### src/rtl/div_issue_ctrl.sv
// div_issue_ctrl: requester-side controller for the Q12.12 divider wrapper.
//   Accepts tagged operand pairs and issues them to a fixed-latency, in-order
//   divider. A tag FIFO holds each operation's tag and divide-by-zero info
//   while the operation is in the divider. Each returning quotient is paired
//   with the head of the tag FIFO and written into a first-word-fall-through
//   result FIFO.
//   Credit: an operation is accepted only while in-flight ops plus queued
//   results are below DEPTH. This means every divider output has a slot
//   waiting for it, because the divider itself cannot be stalled.
//   The divider latency is not counted here. DEPTH only has to cover it
//   (DEPTH >= latency + 2) so that a continuous stream never stalls.
// Optional build macro: DIV_ISSUE_STATS_EN adds the stat_issued and
//   stat_max_inflight counter ports.
//
// FSM states:
//   state   | meaning
//   S_RUN   | normal operation: accept operands, return results
//   S_DRAIN | flush in progress: no accepts, no output; returning results
//           | are discarded; result FIFO cleared once nothing is in flight

module div_issue_ctrl #(
    parameter int TAG_W = 8,
    parameter int DEPTH = 32
) (
    input  logic                     sysclk,
    input  logic                     rst,
    input  logic                     flush,
    input  logic                     in_valid,
    output logic                     in_ready,
    input  logic [23:0]              in_dividend,
    input  logic [23:0]              in_divisor,
    input  logic [TAG_W-1:0]         in_tag,
    output logic                     divisor_tvalid,
    output logic [23:0]              divisor,
    output logic                     dividend_tvalid,
    output logic [23:0]              dividend,
    input  logic                     div_tvalid,
    input  logic [23:0]              div_result,
    output logic                     out_valid,
    input  logic                     out_ready,
    output logic [23:0]              out_result,
    output logic [TAG_W-1:0]         out_tag,
    output logic                     out_dbz,
    output logic                     err_orphan
`ifdef DIV_ISSUE_STATS_EN
    ,
    output logic [31:0]              stat_issued,
    output logic [$clog2(DEPTH):0]   stat_max_inflight
`endif
);

    localparam int PW  = $clog2(DEPTH);
    localparam int CW  = PW + 1;
    localparam int TFW = TAG_W + 2;
    localparam int RFW = 24 + TAG_W + 1;
    localparam logic [CW:0] DEPTH_W = (CW + 1)'(DEPTH);

    typedef enum logic [0:0] {
        S_RUN   = 1'b0,
        S_DRAIN = 1'b1
    } state_t;

    state_t            r_state;
    state_t            w_state_nxt;

    logic              w_in_ready;
    logic              w_out_valid;
    logic              w_rf_clear;
    logic              w_credit;
    logic              w_accept;
    logic              w_ret;
    logic              w_orphan;
    logic              w_rf_push;
    logic              w_rf_pop;

    logic [CW-1:0]     r_inflight;
    logic [CW-1:0]     w_inflight_nxt;

    logic [CW-1:0]     r_tf_wptr;
    logic [CW-1:0]     r_tf_rptr;
    logic [CW-1:0]     r_rf_wptr;
    logic [CW-1:0]     r_rf_rptr;
    logic [CW-1:0]     w_rf_cnt;
    logic              w_tf_empty;
    logic              w_rf_empty;

    // tag FIFO entry: {tag, divisor_was_zero, dividend_negative}
    logic [TFW-1:0]    r_tf_mem [DEPTH];
    // result FIFO entry: {quotient, tag, dbz}
    logic [RFW-1:0]    r_rf_mem [DEPTH];

    logic [TFW-1:0]    w_tf_head;
    logic [TFW-1:0]    w_tf_wdata;
    logic [RFW-1:0]    w_rf_head;
    logic [RFW-1:0]    w_rf_wdata;
    logic [TAG_W-1:0]  w_ret_tag;
    logic              w_ret_dbz;
    logic              w_ret_neg;
    logic [23:0]       w_ret_result;

    logic              r_div_tvalid;
    logic [23:0]       r_divisor;
    logic [23:0]       r_dividend;
    logic              r_err_orphan;

    assign w_tf_empty = (r_tf_wptr == r_tf_rptr);
    assign w_rf_empty = (r_rf_wptr == r_rf_rptr);
    assign w_rf_cnt   = r_rf_wptr - r_rf_rptr;
    assign w_credit   = ({1'b0, r_inflight} + {1'b0, w_rf_cnt}) < DEPTH_W;

    assign w_accept   = in_valid & w_in_ready;
    // The divider is in order, so a return always belongs to the oldest tag.
    // A return with no tag outstanding is an orphan (e.g. issued before a reset).
    assign w_ret      = div_tvalid & ~w_tf_empty;
    assign w_orphan   = div_tvalid & w_tf_empty;
    assign w_rf_push  = w_ret & (r_state == S_RUN);
    assign w_rf_pop   = w_out_valid & out_ready;

    assign w_tf_wdata = {in_tag, (in_divisor == 24'h000000), in_dividend[23]};
    assign w_tf_head  = r_tf_mem[r_tf_rptr[PW-1:0]];
    assign w_ret_tag  = w_tf_head[TFW-1:2];
    assign w_ret_dbz  = w_tf_head[1];
    assign w_ret_neg  = w_tf_head[0];

    // The divider's output is meaningless on divide-by-zero; saturate toward the dividend's sign.
    assign w_ret_result = w_ret_dbz ? (w_ret_neg ? 24'h800000 : 24'h7FFFFF) : div_result;
    assign w_rf_wdata   = {w_ret_result, w_ret_tag, w_ret_dbz};
    assign w_rf_head    = r_rf_mem[r_rf_rptr[PW-1:0]];

    // FSM next state and stream handshake outputs
    always_comb begin
        w_state_nxt = r_state;
        w_in_ready  = 1'b0;
        w_out_valid = 1'b0;
        w_rf_clear  = 1'b0;
        unique case (r_state)
            S_RUN: begin
                w_in_ready  = w_credit;
                w_out_valid = ~w_rf_empty;
                if (flush) begin
                    w_state_nxt = S_DRAIN;
                end
            end
            S_DRAIN: begin
                if (r_inflight == '0) begin
                    w_rf_clear  = 1'b1;
                    w_state_nxt = S_RUN;
                end
            end
            default: begin
                w_state_nxt = S_RUN;
            end
        endcase
    end

    // FSM state register
    always_ff @(posedge sysclk or posedge rst) begin
        if (rst) begin
            r_state <= S_RUN;
        end else begin
            r_state <= w_state_nxt;
        end
    end

    // in-flight count: +1 on accept, -1 on matched return, unchanged when both happen
    always_comb begin
        w_inflight_nxt = r_inflight;
        unique case ({w_accept, w_ret})
            2'b10:   w_inflight_nxt = r_inflight + CW'(1);
            2'b01:   w_inflight_nxt = r_inflight - CW'(1);
            default: w_inflight_nxt = r_inflight;
        endcase
    end

    // in-flight counter register
    always_ff @(posedge sysclk or posedge rst) begin
        if (rst) begin
            r_inflight <= '0;
        end else begin
            r_inflight <= w_inflight_nxt;
        end
    end

    // divider request registers: tvalid is high for exactly one cycle per accept
    always_ff @(posedge sysclk or posedge rst) begin
        if (rst) begin
            r_div_tvalid <= 1'b0;
            r_divisor    <= '0;
            r_dividend   <= '0;
        end else begin
            r_div_tvalid <= w_accept;
            if (w_accept) begin
                r_divisor  <= in_divisor;
                r_dividend <= in_dividend;
            end
        end
    end

    // tag FIFO pointers; credit keeps it from overflowing
    always_ff @(posedge sysclk or posedge rst) begin
        if (rst) begin
            r_tf_wptr <= '0;
            r_tf_rptr <= '0;
        end else begin
            if (w_accept) begin
                r_tf_wptr <= r_tf_wptr + CW'(1);
            end
            if (w_ret) begin
                r_tf_rptr <= r_tf_rptr + CW'(1);
            end
        end
    end

    // tag FIFO storage
    always_ff @(posedge sysclk) begin
        if (w_accept) begin
            r_tf_mem[r_tf_wptr[PW-1:0]] <= w_tf_wdata;
        end
    end

    // result FIFO pointers; the clear at the end of a drain takes priority
    always_ff @(posedge sysclk or posedge rst) begin
        if (rst) begin
            r_rf_wptr <= '0;
            r_rf_rptr <= '0;
        end else if (w_rf_clear) begin
            r_rf_wptr <= '0;
            r_rf_rptr <= '0;
        end else begin
            if (w_rf_push) begin
                r_rf_wptr <= r_rf_wptr + CW'(1);
            end
            if (w_rf_pop) begin
                r_rf_rptr <= r_rf_rptr + CW'(1);
            end
        end
    end

    // result FIFO storage
    always_ff @(posedge sysclk) begin
        if (w_rf_push) begin
            r_rf_mem[r_rf_wptr[PW-1:0]] <= w_rf_wdata;
        end
    end

    // sticky orphan-return flag, cleared only by reset
    always_ff @(posedge sysclk or posedge rst) begin
        if (rst) begin
            r_err_orphan <= 1'b0;
        end else if (w_orphan) begin
            r_err_orphan <= 1'b1;
        end
    end

`ifdef DIV_ISSUE_STATS_EN
    logic [31:0]   r_stat_issued;
    logic [CW-1:0] r_stat_max_inflight;

    // accept counter (wraps) and in-flight high-water mark
    always_ff @(posedge sysclk or posedge rst) begin
        if (rst) begin
            r_stat_issued       <= '0;
            r_stat_max_inflight <= '0;
        end else begin
            if (w_accept) begin
                r_stat_issued <= r_stat_issued + 32'd1;
            end
            if (w_inflight_nxt > r_stat_max_inflight) begin
                r_stat_max_inflight <= w_inflight_nxt;
            end
        end
    end

    assign stat_issued       = r_stat_issued;
    assign stat_max_inflight = r_stat_max_inflight;
`endif

    assign in_ready        = w_in_ready;
    assign out_valid       = w_out_valid;
    assign divisor_tvalid  = r_div_tvalid;
    assign dividend_tvalid = r_div_tvalid;
    assign divisor         = r_divisor;
    assign dividend        = r_dividend;
    assign out_result      = w_rf_empty ? 24'h000000 : w_rf_head[RFW-1 -: 24];
    assign out_tag         = w_rf_empty ? '0 : w_rf_head[TAG_W:1];
    assign out_dbz         = ~w_rf_empty & w_rf_head[0];
    assign err_orphan      = r_err_orphan;

endmodule

### config.mk
export PLATFORM = asap7
export DESIGN_NAME = div_issue_ctrl
export DESIGN_NICKNAME = d
export VERILOG_FILES = /design/src/rtl/div_issue_ctrl.sv
export SDC_FILE = /design/constraint.sdc
export NUM_CORES = 1
export LEC_CHECK = 0
export ABC_CLOCK_PERIOD_IN_PS = 430
export BUFFER_PORTS_ARGS = -buffer_cell BUFx2_ASAP7_75t_R
export CAP_MARGIN = 25
export CORE_ASPECT_RATIO = 1.75
export CORE_MARGIN = 3
export CORE_UTILIZATION = 52
export CORNER = BC
export CTS_CLUSTER_DIAMETER = 8
export CTS_CLUSTER_SIZE = 8
export DETAILED_ROUTE_END_ITERATION = 6
export PLACE_DENSITY = 0.7
export SYNTH_ARGS = -nofsm -noshare
export SYNTH_HDL_FRONTEND = slang
export SYNTH_SLANG_ARGS = --single-unit
### constraint.sdc
# times in ps, capacitances in fF
create_clock -name sysclk -period 430 [get_ports sysclk]
set_clock_uncertainty 5 [all_clocks]
set_input_delay 64.5 -clock sysclk [delete_from_list [all_inputs] [get_ports sysclk]]
set_output_delay 64.5 -clock sysclk [all_outputs]
set_load 1 [all_outputs]
==> results of run 1 <==
metrics by stage:
stage / hold slack, ps / total power [uW] / worst slack [ps] / cells
floorplan: 29.0 / 14800 / 28.0 / 8464
global placement: 29.8 / 15900 / 28.3 / 8641
detailed placement: 30.3 / 16000 / 24.7 / 8641
CTS: 0.297 / 25200 / -26.1 / 9133
global route: 12.8 / 25900 / -33.4 / 9162
finish: 20.1 / 25400 / -24.5 / 9162
worst max path at each step:
| stage | startpoint | end | slack (ps) | cells after the start |
|---|---|---|---|---|
| floorplan | r_rf_rptr[0] | r_inflight[4] | 28 | 16 |
| global placement | r_rf_rptr[0] | r_tf_mem[3][4] | 28 | 13 |
| detailed placement | r_rf_rptr[0] | r_tf_mem[25][7] | 25 | 13 |
| CTS | r_rf_rptr[1] | out_result[2] | -26 | 9 |
| global route | r_rf_rptr[1] | out_result[22] | -33 | 10 |
| finish | r_rf_rptr[0] | out_result[5] | -25 | 8 |
state kept, by name (all words and copies together), names as in the netlist:
| register | cells |
|---|---|
| r_rf_wptr | 6 |
| r_tf_rptr | 6 |
| r_tf_wptr | 6 |
| r_rf_rptr | 6 |
| err_orphan | 1 |
| dividend | 24 |
| r_rf_mem | 1056 |
| r_state | 1 |
| dividend_tvalid | 1 |
| r_tf_mem | 320 |
| divisor | 24 |
| r_inflight | 6 |
placed cells by master (no fill, tap or decap), drive strengths merged, types with 3 or more instances in the layout:
| master | Yosys | final |
|---|---|---|
| OR5 | 168 | 168 |
| INV | 912 | 918 |
| DFFASRHQN | 81 | 81 |
| OA31 | 3 | 3 |
| DFFHQN | 1376 | 1376 |
| XOR2 | 10 | 10 |
| OR2 | 99 | 99 |
| AND3 | 140 | 140 |
| NOR2 | 228 | 228 |
| AO21 | 716 | 716 |
| AOI21 | 28 | 28 |
| OAI21 | 19 | 19 |
| OR4 | 33 | 33 |
| BUF | 833 | 977 |
| AND4 | 20 | 20 |
| AND5 | 22 | 22 |
| AO211 | 6 | 6 |
| NAND2 | 1293 | 1293 |
| TIEHI | 1 | 81 |
| OR3 | 348 | 348 |
| XNOR2 | 25 | 25 |
| OA21 | 1220 | 1220 |
| AND2 | 102 | 102 |
| OA211 | 685 | 685 |
metal layers:
layer,GRT usage [%],share of wire (%),up-vias
M5,3.44,3.8,13
M1,-,-,28300
M2,24.1,31,42800
M7,0.133,0.21,-
M4,2.20,9.5,690
M3,29.6,56,5112
M6,0.0591,0.057,15
worst reg2reg max path: stages (launching register included):
cell and delay (ps):
DFFASRHQNx1 45, BUFx3 22, INVx5 12, AND2x4 17, FAx1 19, OA211x2 36, OR5x1 36, OA211x2 32
BUFx3 15, AOI211x1 24, NAND2x2 14, BUFx6f 21, BUFx3 77, OR5x1 43, OA21x2 15
cells by family (layout without fill, tap and decap cells):
kind of cell             Yosys count  count (layout)  share of synthesized area, %
buffers and inverters           1745            1897                          10.3
adder cells (fa/ha/maj)            3               3                        0.0517
AO/OA/AOI/OAI                   2688            2688                          26.5
other                              1              81                       0.00419
AND/OR/NAND/NOR                 2455            2455                          21.2
XOR/XNOR                          35              35                         0.538
flip-flops                      1457            1457                          41.4
layout make-up:
class | count | area share, %
Tap cell | 546 | 1.36
Sequential cell | 1457 | 37.0
Multi-Input combinational cell | 5181 | 43.3
Timing Repair Buffer | 748 | 6.71
Clock buffer | 229 | 7.75
Clock inverter | 8 | 0.141
Inverter | 912 | 3.44
Tie cell | 81 | 0.303
what timing repair did:
| item | in CTS | in global routing |
|---|---|---|
| hold buffers | 185 | 0 |
| setup endpoints to repair | 35 | 249 |
| gates resized for setup | 244 | 65 |
| pin swaps | 48 | 42 |
| hold endpoints to repair | 249 | 0 |
| gates cloned | 43 | 15 |
| setup buffers | 28 | 15 |
power breakdown:
part	total [uW]	internal, uW	switching, uW
logic	10100	4410	5660
clock network	8730	6360	2360
registers	6590	6220	362
==> summary.md, run 1 <==
| Metric | Value |
|---|---|
| Max-cap violations | `0` |
| IO Pins | `172` |
| Crit. End Element | `primary output` |
| Post-Syn Area | `approximately 1000 um^2` |
| Final wirelength | `28.3 mm` |
| Port Buffers | `between 150 and 200` |
| DP Area | `1040 um^2` |
| Crit-path max cell delay | `51 ps` |
| Final worst slack | `-24.5 ps` |
| Number of H-tree levels | `4` |
| Rows | `218` |
| CTS tree | `built` |
| Fmax | `2200 MHz` |
| Post-synth cell types | `45` |
| Synth warnings | `1` |
| Main synth FF type | `DFFHQNx1` |
| Syn_area_per_cell | `0.124 um^2` |
| HP Class | `input port to flip-flop` |
| Tmin final | `455 ps` |
| Starting DRC count in detailed routing | `1722` |
| Largest net degree at the start of global routing | `135` |
| Hold Path Stages | `2` |
| Area of the multi-input gates | `about 510 um^2` |
| Die Width | `39.9 um` |
| Hold EP | `r_tf_mem[16][9]` |
| Final period utilization | `106%` |
| CP Data Required Time | `361 ps` |
| Synth area leaders | `DFFHQNx1 (38%), OA21x2 (12%), NAND2x1 (11%)` |
| Worst path cell trace | `BUFx12 > BUFx10 > OA211x2 > OR3x1 > OA211x2 > OR3x1 > AND3x2 > BUFx2` |
| Count of pins over their slew limit | `100` |
| Hpwl dp | `17.5 mm` |
| R2R cell count | `14` |
| Routed WL per cell | `just over 3 um` |
| CTS max path bufs | `4` |
| Critical path fanouts, max | `39` |
| Sequential fraction of the synthesis area | `41.4%` |
| WL M3 | `between 15 and 20 mm` |
| WL M4 | `2.68 mm` |
| Vias in the first global route | `about 70000` |
| M2 WL | `8.68 mm` |
| GRT Util Overall | `12.4%` |
| Detailed-route via count | `76900` |
| Slew @ Worst Pin | `about 440 ps` |
| PD cells | `21700 nW/um^2` |
| First-pass GRT wire length | `between 40 and 50 mm` |
| FILL cells | `9721` |
| Die Area | `2600 um^2` |
| Synth top area share | `38.4%` |
| #FFs+latches synth | `about 1500` |
| Setup_tns | `-1603 ps` |
| Starting Density | `52.5%` |
| Critical R2R Capture | `r_tf_mem[22][6]` |
| Worst path slowest cell | `OA211x2` |
| RSZ-0062 raised after global routing | `true` |
| Clock root buffer | `BUFx16f` |
| Async S/R FF share, synth | `5.56%` |
| Buffers and inverters on the worst path | `3` |
| Final global-route overflow total | `0` |
| Core Area | `1990 um^2` |
| R2R setup slack | `-15 ps` |
| Share of post-route cells with drive strength above 1 | `37.6%` |
| Final Setup Violations | `around 350` |
| Fin area | `about 1200 um^2` |
| FF/Latch Area | `432 um^2` |
| Synth cell count leaders | `DFFHQNx1 (1376), NAND2x1 (1292), OA21x2 (1220), INVx1 (907), OA211x2 (685)` |
| Drc violations | `0` |
| Relative slew slack | `-37.2%` |
| Arrival time worst endpoint | `385 ps` |
| Critical path class | `flip-flop to primary output` |
| Cell taking the most area after synthesis | `DFFHQNx1` |
| Area Overhead vs Synth | `11.9%` |
| Chip Height | `between 60 and 70 um` |
| Post-synthesis cell count | `8384` |
| Hold path start | `in_tag[7]` |
| Detail Route Antenna Nets | `0` |
| Worst-Skew Late Latency | `101 ps` |
| Final hold vios | `0` |
| # diodes | `0` |
| Nets | `~8700` |
| Leakage | `0.877 uW` |
| CTS clk-pin slew, worst paths | `9 ps` |
| Via/cell ratio | `8.40` |
| Failing checks | `max-slew violations, negative setup slack` |
| Cell with the most instances after synthesis | `DFFHQNx1` |
| Status | `finished with violations` |
| CTS Buf Count | `208` |
| CP Launch Type | `flip-flop` |
| Final core utilization | `58.7%` |
| Critical R2R Launch | `r_rf_rptr[0]` |
| Delay-heaviest family, CP | `compound AO/OA/AOI/OAI gates` |
| Clock sinks | `1457` |
| Worst VDD drop | `approximately 7.9 mV` |
| GP Congestion | `0.603` |
| DR pass1 iterations | `4` |
Power figures use the tool's default switching activity.
==> run 2: changes to the inputs <==
--- a/config.mk
+++ b/config.mk
@@ -16,6 +16,7 @@
 export CTS_CLUSTER_SIZE = 8
 export DETAILED_ROUTE_END_ITERATION = 6
 export PLACE_DENSITY = 0.7
+export RECOVER_POWER = 25
 export SYNTH_ARGS = -nofsm -noshare
 export SYNTH_HDL_FRONTEND = slang
 export SYNTH_SLANG_ARGS = --single-unit
==> run 2 against run 1 <==
Effect of this change: the run still ends with max-slew violations, negative setup slack unresolved; final cell count unchanged; first-iteration DRC count up 3.4%; sequential power about the same; sequential share of layout area about the same; worst hold slack got worse by 1.6 ps; utilization barely moved; global-route usage is the same; routed wire length is essentially flat; largest cell class unchanged.
==> summary.md, run 2 (synthesized netlist as in run 1, its figures left out) <==
| Metric | Value |
|---|---|
| Status | `finished with violations` |
| Failing checks | `max-slew violations, negative setup slack` |
| DP Area | `1040 um^2` |
| Die Width | `39.9 um` |
| WL M3 | `15.8 mm` |
| Commonest non-fill, non-tap cell in the layout | `DFFHQNx1` |
| Relative slew slack | `-43.3%` |
| IO Pins | `172` |
| Vias in the first global route | `slightly below 70000` |
| Hpwl dp | `approximately 18 mm` |
| Count of pins over their slew limit | `110` |
| Number of flip-flops under the largest register name | `1056` |
| Tmin final | `455 ps` |
| Hold Path Stages | `2` |
| Clock sinks | `1457` |
| CP Data Required Time | `361 ps` |
| Final worst slack | `-25.3 ps` |
| CTS Buf Count | `between 200 and 250` |
| Arrival time worst endpoint | `~390 ps` |
| Fmax | `2200 MHz` |
| Via/cell ratio | `8.39` |
| R2R cell count | `10` |
| Hold EP | `r_tf_mem[16][9]` |
| Detailed-route via count | `76900` |
| Number of H-tree levels | `4` |
| Hold path start | `in_tag[7]` |
| DR pass1 iterations | `5` |
| Final hold vios | `0` |
| Max-cap violations | `0` |
| Routed WL per cell | `3.09 um` |
| M2 WL | `8.67 mm` |
| Final period utilization | `106%` |
| Non-filler cells in the finished layout | `9162` |
| Final Setup Violations | `490` |
| CTS tree | `built` |
| FILL cells | `9738` |
| Largest net degree at the start of global routing | `135` |
| Starting Density | `a little over half` |
| First-pass GRT wire length | `40.6 mm` |
| Critical R2R Capture | `r_rf_mem[15][16]` |
| Most frequent cells in the layout | `DFFHQNx1 (1376), NAND2x1 (1289), OA21x2 (1220), INVx1 (903), OA211x2 (685)` |
| RSZ-0062 raised after global routing | `true` |
| Tot Pwr | `25400 uW` |
| Clock root buffer | `BUFx16f` |
| # diodes | `0` |
| Area Overhead vs Synth | `11.8%` |
| Area of the multi-input gates | `506 um^2` |
| Nets | `~8700` |
| Chip Height | `65.3 um` |
| Critical path class | `flip-flop to primary output` |
| CP Launch Type | `flip-flop` |
| R2R setup slack | `-15 ps` |
| Share of post-route cells with drive strength above 1 | `37.5%` |
| Final global-route overflow total | `0` |
| GRT Util Overall | `12.4%` |
| Fin area | `about 1200 um^2` |
| Leakage | `just under 0.9 uW` |
| FF/Latch Area | `432 um^2` |
| Worst-Skew Late Latency | `about 100 ps` |
| Core Area | `around 2000 um^2` |
| Worst VDD drop | `7.87 mV` |
| Rows | `218` |
| CTS clk-pin slew, worst paths | `9 ps` |
| WL M4 | `2.67 mm` |
| Drc violations | `0` |
| Crit. End Element | `primary output` |
| PD cells | `21700 nW/um^2` |
| HP Class | `input port to flip-flop` |
| Starting DRC count in detailed routing | `1781` |
| Critical path fanouts, max | `39` |
| GP Congestion | `0.603` |
| CTS max path bufs | `4` |
| Final wirelength | `approximately 28 mm` |
| DP Cell Count | `between 8000 and 9000` |
| Critical R2R Launch | `r_tf_rptr[0]` |
| Port Buffers | `171` |
| Slew @ Worst Pin | `roughly 460 ps` |
| Die Area | `2600 um^2` |
| Detail Route Antenna Nets | `0` |
run 2: changes by cell type in the layout (fill, tap and decap cells not counted), moves of 4 or more:
cell / delta
OR3x1: +6
BUFx3: -17
BUFx2: +21
OR3x2: -5
BUFx6f: -4
run 2: worst max-delay path, cell delays in order, from the launching register on:
cell and delay [ps]:
DFFASRHQNx1 45, BUFx12 26, BUFx10 21, OA211x2 51, OR3x1 21, OA211x2 27
OR3x1 23, AND3x2 20, BUFx2 18
run 2: final cells by class:
type / instances / area share [%]
Tie cell: 81 / 0.304
Tap cell: 546 / 1.36
Clock inverter: 8 / 0.141
Inverter: 912 / 3.44
Sequential cell: 1457 / 37.0
Multi-Input combinational cell: 5181 / 43.3
Clock buffer: 229 / 7.76
Timing Repair Buffer: 748 / 6.67
run 2: report_power, final:
group / switching (uW) / leakage, uW / internal (uW)
Combinational: 5660 / 0.577 / 4400
Sequential: 362 / 0.203 / 6220
Clock: 2360 / 0.0949 / 6360
Total: 8390 / 0.875 / 17000
run 2: worst max-delay path by stage:
stage | from | slack, ps | depth (start not counted) | endpoint
floorplan | r_rf_rptr[0] | 28 | 16 | r_inflight[4]
global placement | r_rf_rptr[0] | 28 | 13 | r_tf_mem[3][4]
detailed placement | r_rf_rptr[0] | 25 | 13 | r_tf_mem[25][7]
CTS | r_rf_rptr[1] | -26 | 9 | out_result[2]
global route | r_rf_rptr[1] | -33 | 10 | out_result[22]
finish | r_rf_rptr[0] | -25 | 8 | out_result[20]
run 2: timing repair:
| action | 4_1_cts | 5_1_grt |
|---|---|---|
| pin swaps | 48 | 42 |
| endpoints found under the hold margin | 249 | 0 |
| resized for setup | 244 | 65 |
| setup buffers | 28 | 15 |
| cloned | 43 | 15 |
| hold buffers | 185 | 0 |
| endpoints found under the setup margin | 35 | 249 |
run 2: through the flow:
stage                     hold WS (ps)  util, %  setup TNS, ps  setup WS [ps]
final                             18.6     58.7          -2568          -25.3
after global routing              12.8     58.7          -3221          -33.4
after CTS                        0.297     58.4           -728          -26.1
after detailed placement          30.3     52.2              0           24.7
after global placement            29.8     52.2              0           28.3
after floorplan                   29.0        -              0           28.0
run 2: metal layers:
layer  part of all wire [%]  vias up  GRT usage [%]
M5                      3.8       16           3.44
M7                     0.19        -          0.133
M4                      9.4      670           2.20
M3                       56     5043           29.6
M1                        -    28300              -
M2                       31    42800           24.1
M6                    0.060       13         0.0591
==> run 3: changes to the inputs <==
--- a/config.mk
+++ b/config.mk
@@ -7,7 +7,7 @@
 export LEC_CHECK = 0
 export ABC_CLOCK_PERIOD_IN_PS = 430
 export BUFFER_PORTS_ARGS = -buffer_cell BUFx2_ASAP7_75t_R
-export CAP_MARGIN = 25
+export CAP_MARGIN = 20
 export CORE_ASPECT_RATIO = 1.75
 export CORE_MARGIN = 3
 export CORE_UTILIZATION = 52
@@ -17,6 +17,7 @@
 export DETAILED_ROUTE_END_ITERATION = 6
 export PLACE_DENSITY = 0.7
 export RECOVER_POWER = 25
+export REMOVE_ABC_BUFFERS = 1
 export SYNTH_ARGS = -nofsm -noshare
 export SYNTH_HDL_FRONTEND = slang
 export SYNTH_SLANG_ARGS = --single-unit
==> run 3 against run 2 <==
Effect of this change: the run ends with max-capacitance violations, max-slew violations, negative setup slack unresolved; first-iteration DRC count fell by 4.2%; via count rose by 0.77%; register-to-register slack improved by 4 ps; sequential power barely moved; setup slack got worse by 1.7 ps; utilization rose by 0.28 points; worst hold slack improved by 1.2 ps; critical path depth did not move; critical endpoint is now out_result[23]; largest power group unchanged.
==> summary.md, run 3 (synthesized netlist as in run 1, its figures left out) <==
| Metric | Value |
|---|---|
| Status | `finished with violations` |
| Failing checks | `max-capacitance violations, max-slew violations, negative setup slack` |
| Port Buffers | `171` |
| Flop pwr share | `25.8%` |
| Chip Height | `approximately 65 um` |
| Tot Pwr | `25600 uW` |
| GRT Util Overall | `12.2%` |
| Starting DRC count in detailed routing | `between 1500 and 2000` |
| DR pass1 iterations | `5` |
| Rows | `218` |
| Fmax | `2190 MHz` |
| Worst VDD drop | `7.99 mV` |
| Critical path class | `flip-flop to primary output` |
| Hpwl dp | `16.9 mm` |
| Clock root buffer | `BUFx16f` |
| Detailed-route via count | `a little under 80000` |
| Via/cell ratio | `between 8 and 9` |
| R2R setup slack | `-10 ps` |
| IO Pins | `172` |
| Most frequent cells in the layout | `DFFHQNx1 (1376), NAND2x1 (1290), OA21x2 (1220), INVx1 (903), OA211x2 (685)` |
| Final wirelength | `28.5 mm` |
| FILL cells | `9639` |
| Final global-route overflow total | `0` |
| Crit path to | `out_result[23]` |
| Critical R2R Launch | `r_tf_rptr[1]` |
| Critical path fanouts, max | `66` |
| Number of flip-flops under the largest register name | `1056` |
| Final hold vios | `0` |
| HP Class | `input port to flip-flop` |
| # diodes | `0` |
| Core Area | `a little under 2000 um^2` |
| CTS tree | `built` |
| Detail Route Antenna Nets | `0` |
| Internal power | `17300 uW` |
| Slew @ Worst Pin | `340 ps` |
| Drc violations | `0` |
| Final period utilization | `106%` |
| CTS Buf Count | `208` |
| Nets | `between 8000 and 9000` |
| R2R cell count | `11` |
| Number of H-tree levels | `4` |
| RSZ-0062 raised after global routing | `true` |
| Starting Density | `52.5%` |
| Vias in the first global route | `68300` |
| Share of post-route cells with drive strength above 1 | `37.8%` |
| Clock sinks | `1457` |
| Worst-Skew Late Latency | `around 100 ps` |
| Relative slew slack | `-6.18%` |
| Arrival time worst endpoint | `388 ps` |
| Critical path origin | `r_rf_rptr[2]` |
| Commonest non-fill, non-tap cell in the layout | `DFFHQNx1` |
| Largest net degree at the start of global routing | `roughly 150` |
| GP Congestion | `0.588` |
| Leakage | `between 0.8 and 0.9 uW` |
| Count of pins over their slew limit | `48` |
| CP Data Required Time | `361 ps` |
| Setup_tns | `-674 ps` |
| Sw Share | `32.5%` |
| Die Area | `2600 um^2` |
| PD cells | `21800 nW/um^2` |
| Die Width | `39.9 um` |
| Max-cap violations | `1` |
| CTS clk-pin slew, worst paths | `a little over 9 ps` |
| Tmin final | `457 ps` |
| Routed WL per cell | `approximately 3.1 um` |
| Final Setup Violations | `53` |
| Critical R2R Capture | `r_rf_mem[21][16]` |
| P_sw | `8320 uW` |
| First-pass GRT wire length | `40.0 mm` |
| Crit. End Element | `primary output` |
| Final worst slack | `-27.1 ps` |
| CTS max path bufs | `4` |
| CP Launch Type | `flip-flop` |
| Clock Power Share | `34.6%` |
| Area Overhead vs Synth | `12.4%` |
| Combinational share of power | `39.6%` |
run 3: power by group through the flow:
stage,logic [uW],clock network [uW],registers [uW]
global route,10400,9090,6610
detailed placement,9210,0,6720
CTS,9550,8880,6590
floorplan,5920,0,7090
global placement,9170,0,6720
finish,10100,8860,6590
run 3: final cells by class:
| class | instances | area, um^2 | share of cell area (%) |
|---|---|---|---|
| Multi-Input combinational cell | 5182 | 506 | 43.1 |
| Tie cell | 81 | 3.54 | 0.302 |
| Inverter | 912 | 40.2 | 3.43 |
| Timing Repair Buffer | 761 | 81.7 | 6.97 |
| Sequential cell | 1457 | 432 | 36.8 |
| Clock inverter | 3 | 0.671 | 0.0572 |
| Tap cell | 546 | 15.9 | 1.36 |
| Clock buffer | 237 | 93.0 | 7.93 |
run 3: what timing repair did:
action	in CTS	in global routing
pin swaps	46	74
setup buffers	20	34
endpoints found under the hold margin	281	0
gates resized for setup	152	168
hold buffers	181	0
endpoints found under the setup margin	35	350
cloned	17	48
run 3: worst min-delay path by stage:
stage | to | cells after the start | from | slack [ps]
2_1_floorplan | r_tf_mem[30][1] | 1 | r_tf_mem[30][1] | 29
3_3_place_gp | r_tf_mem[14][1] | 1 | r_tf_mem[14][1] | 30
3_5_place_dp | r_tf_mem[30][1] | 1 | r_tf_mem[30][1] | 30
4_1_cts | divisor[16] | 5 | in_divisor[16] | 0.09
5_1_grt | r_tf_mem[18][4] | 2 | in_tag[2] | 13
6_report | r_tf_mem[18][4] | 2 | in_tag[2] | 20
run 3: critical path, cell delays in order, from the launching register on:
cell         delay (ps)
DFFASRHQNx1          48
BUFx6f               19
INVx3                11
BUFx6f               19
OR3x1                48
AND3x1               15
OR3x1                24
AND3x2               19
BUFx2                16
run 3: per-layer routing:
layer  vias to the layer above  routed length, um  GRT usage [%]
M3                        5104              15700           28.7
M5                          11               1160           3.41
M6                           8                  4        0.00473
M7                           -                 20         0.0379
M4                         681               2840           2.13
M1                       28400                  -              -
M2                       43300               8800           24.1
run 3: through the flow:
stage / cell area [um^2] / setup slack, ps / cells / hold slack, ps / util (%)
floorplan: 980 / -3302 / 7631 / 29.1 / -
global placement: 1040 / 6.40 / 8638 / 29.8 / 52.2
detailed placement: 1040 / 3.52 / 8638 / 30.0 / 52.2
CTS: 1160 / -38.9 / 9096 / 0.0944 / 58.1
global route: 1170 / -33.5 / 9179 / 13.0 / 58.9
finish: 1170 / -27.1 / 9179 / 19.8 / 58.9
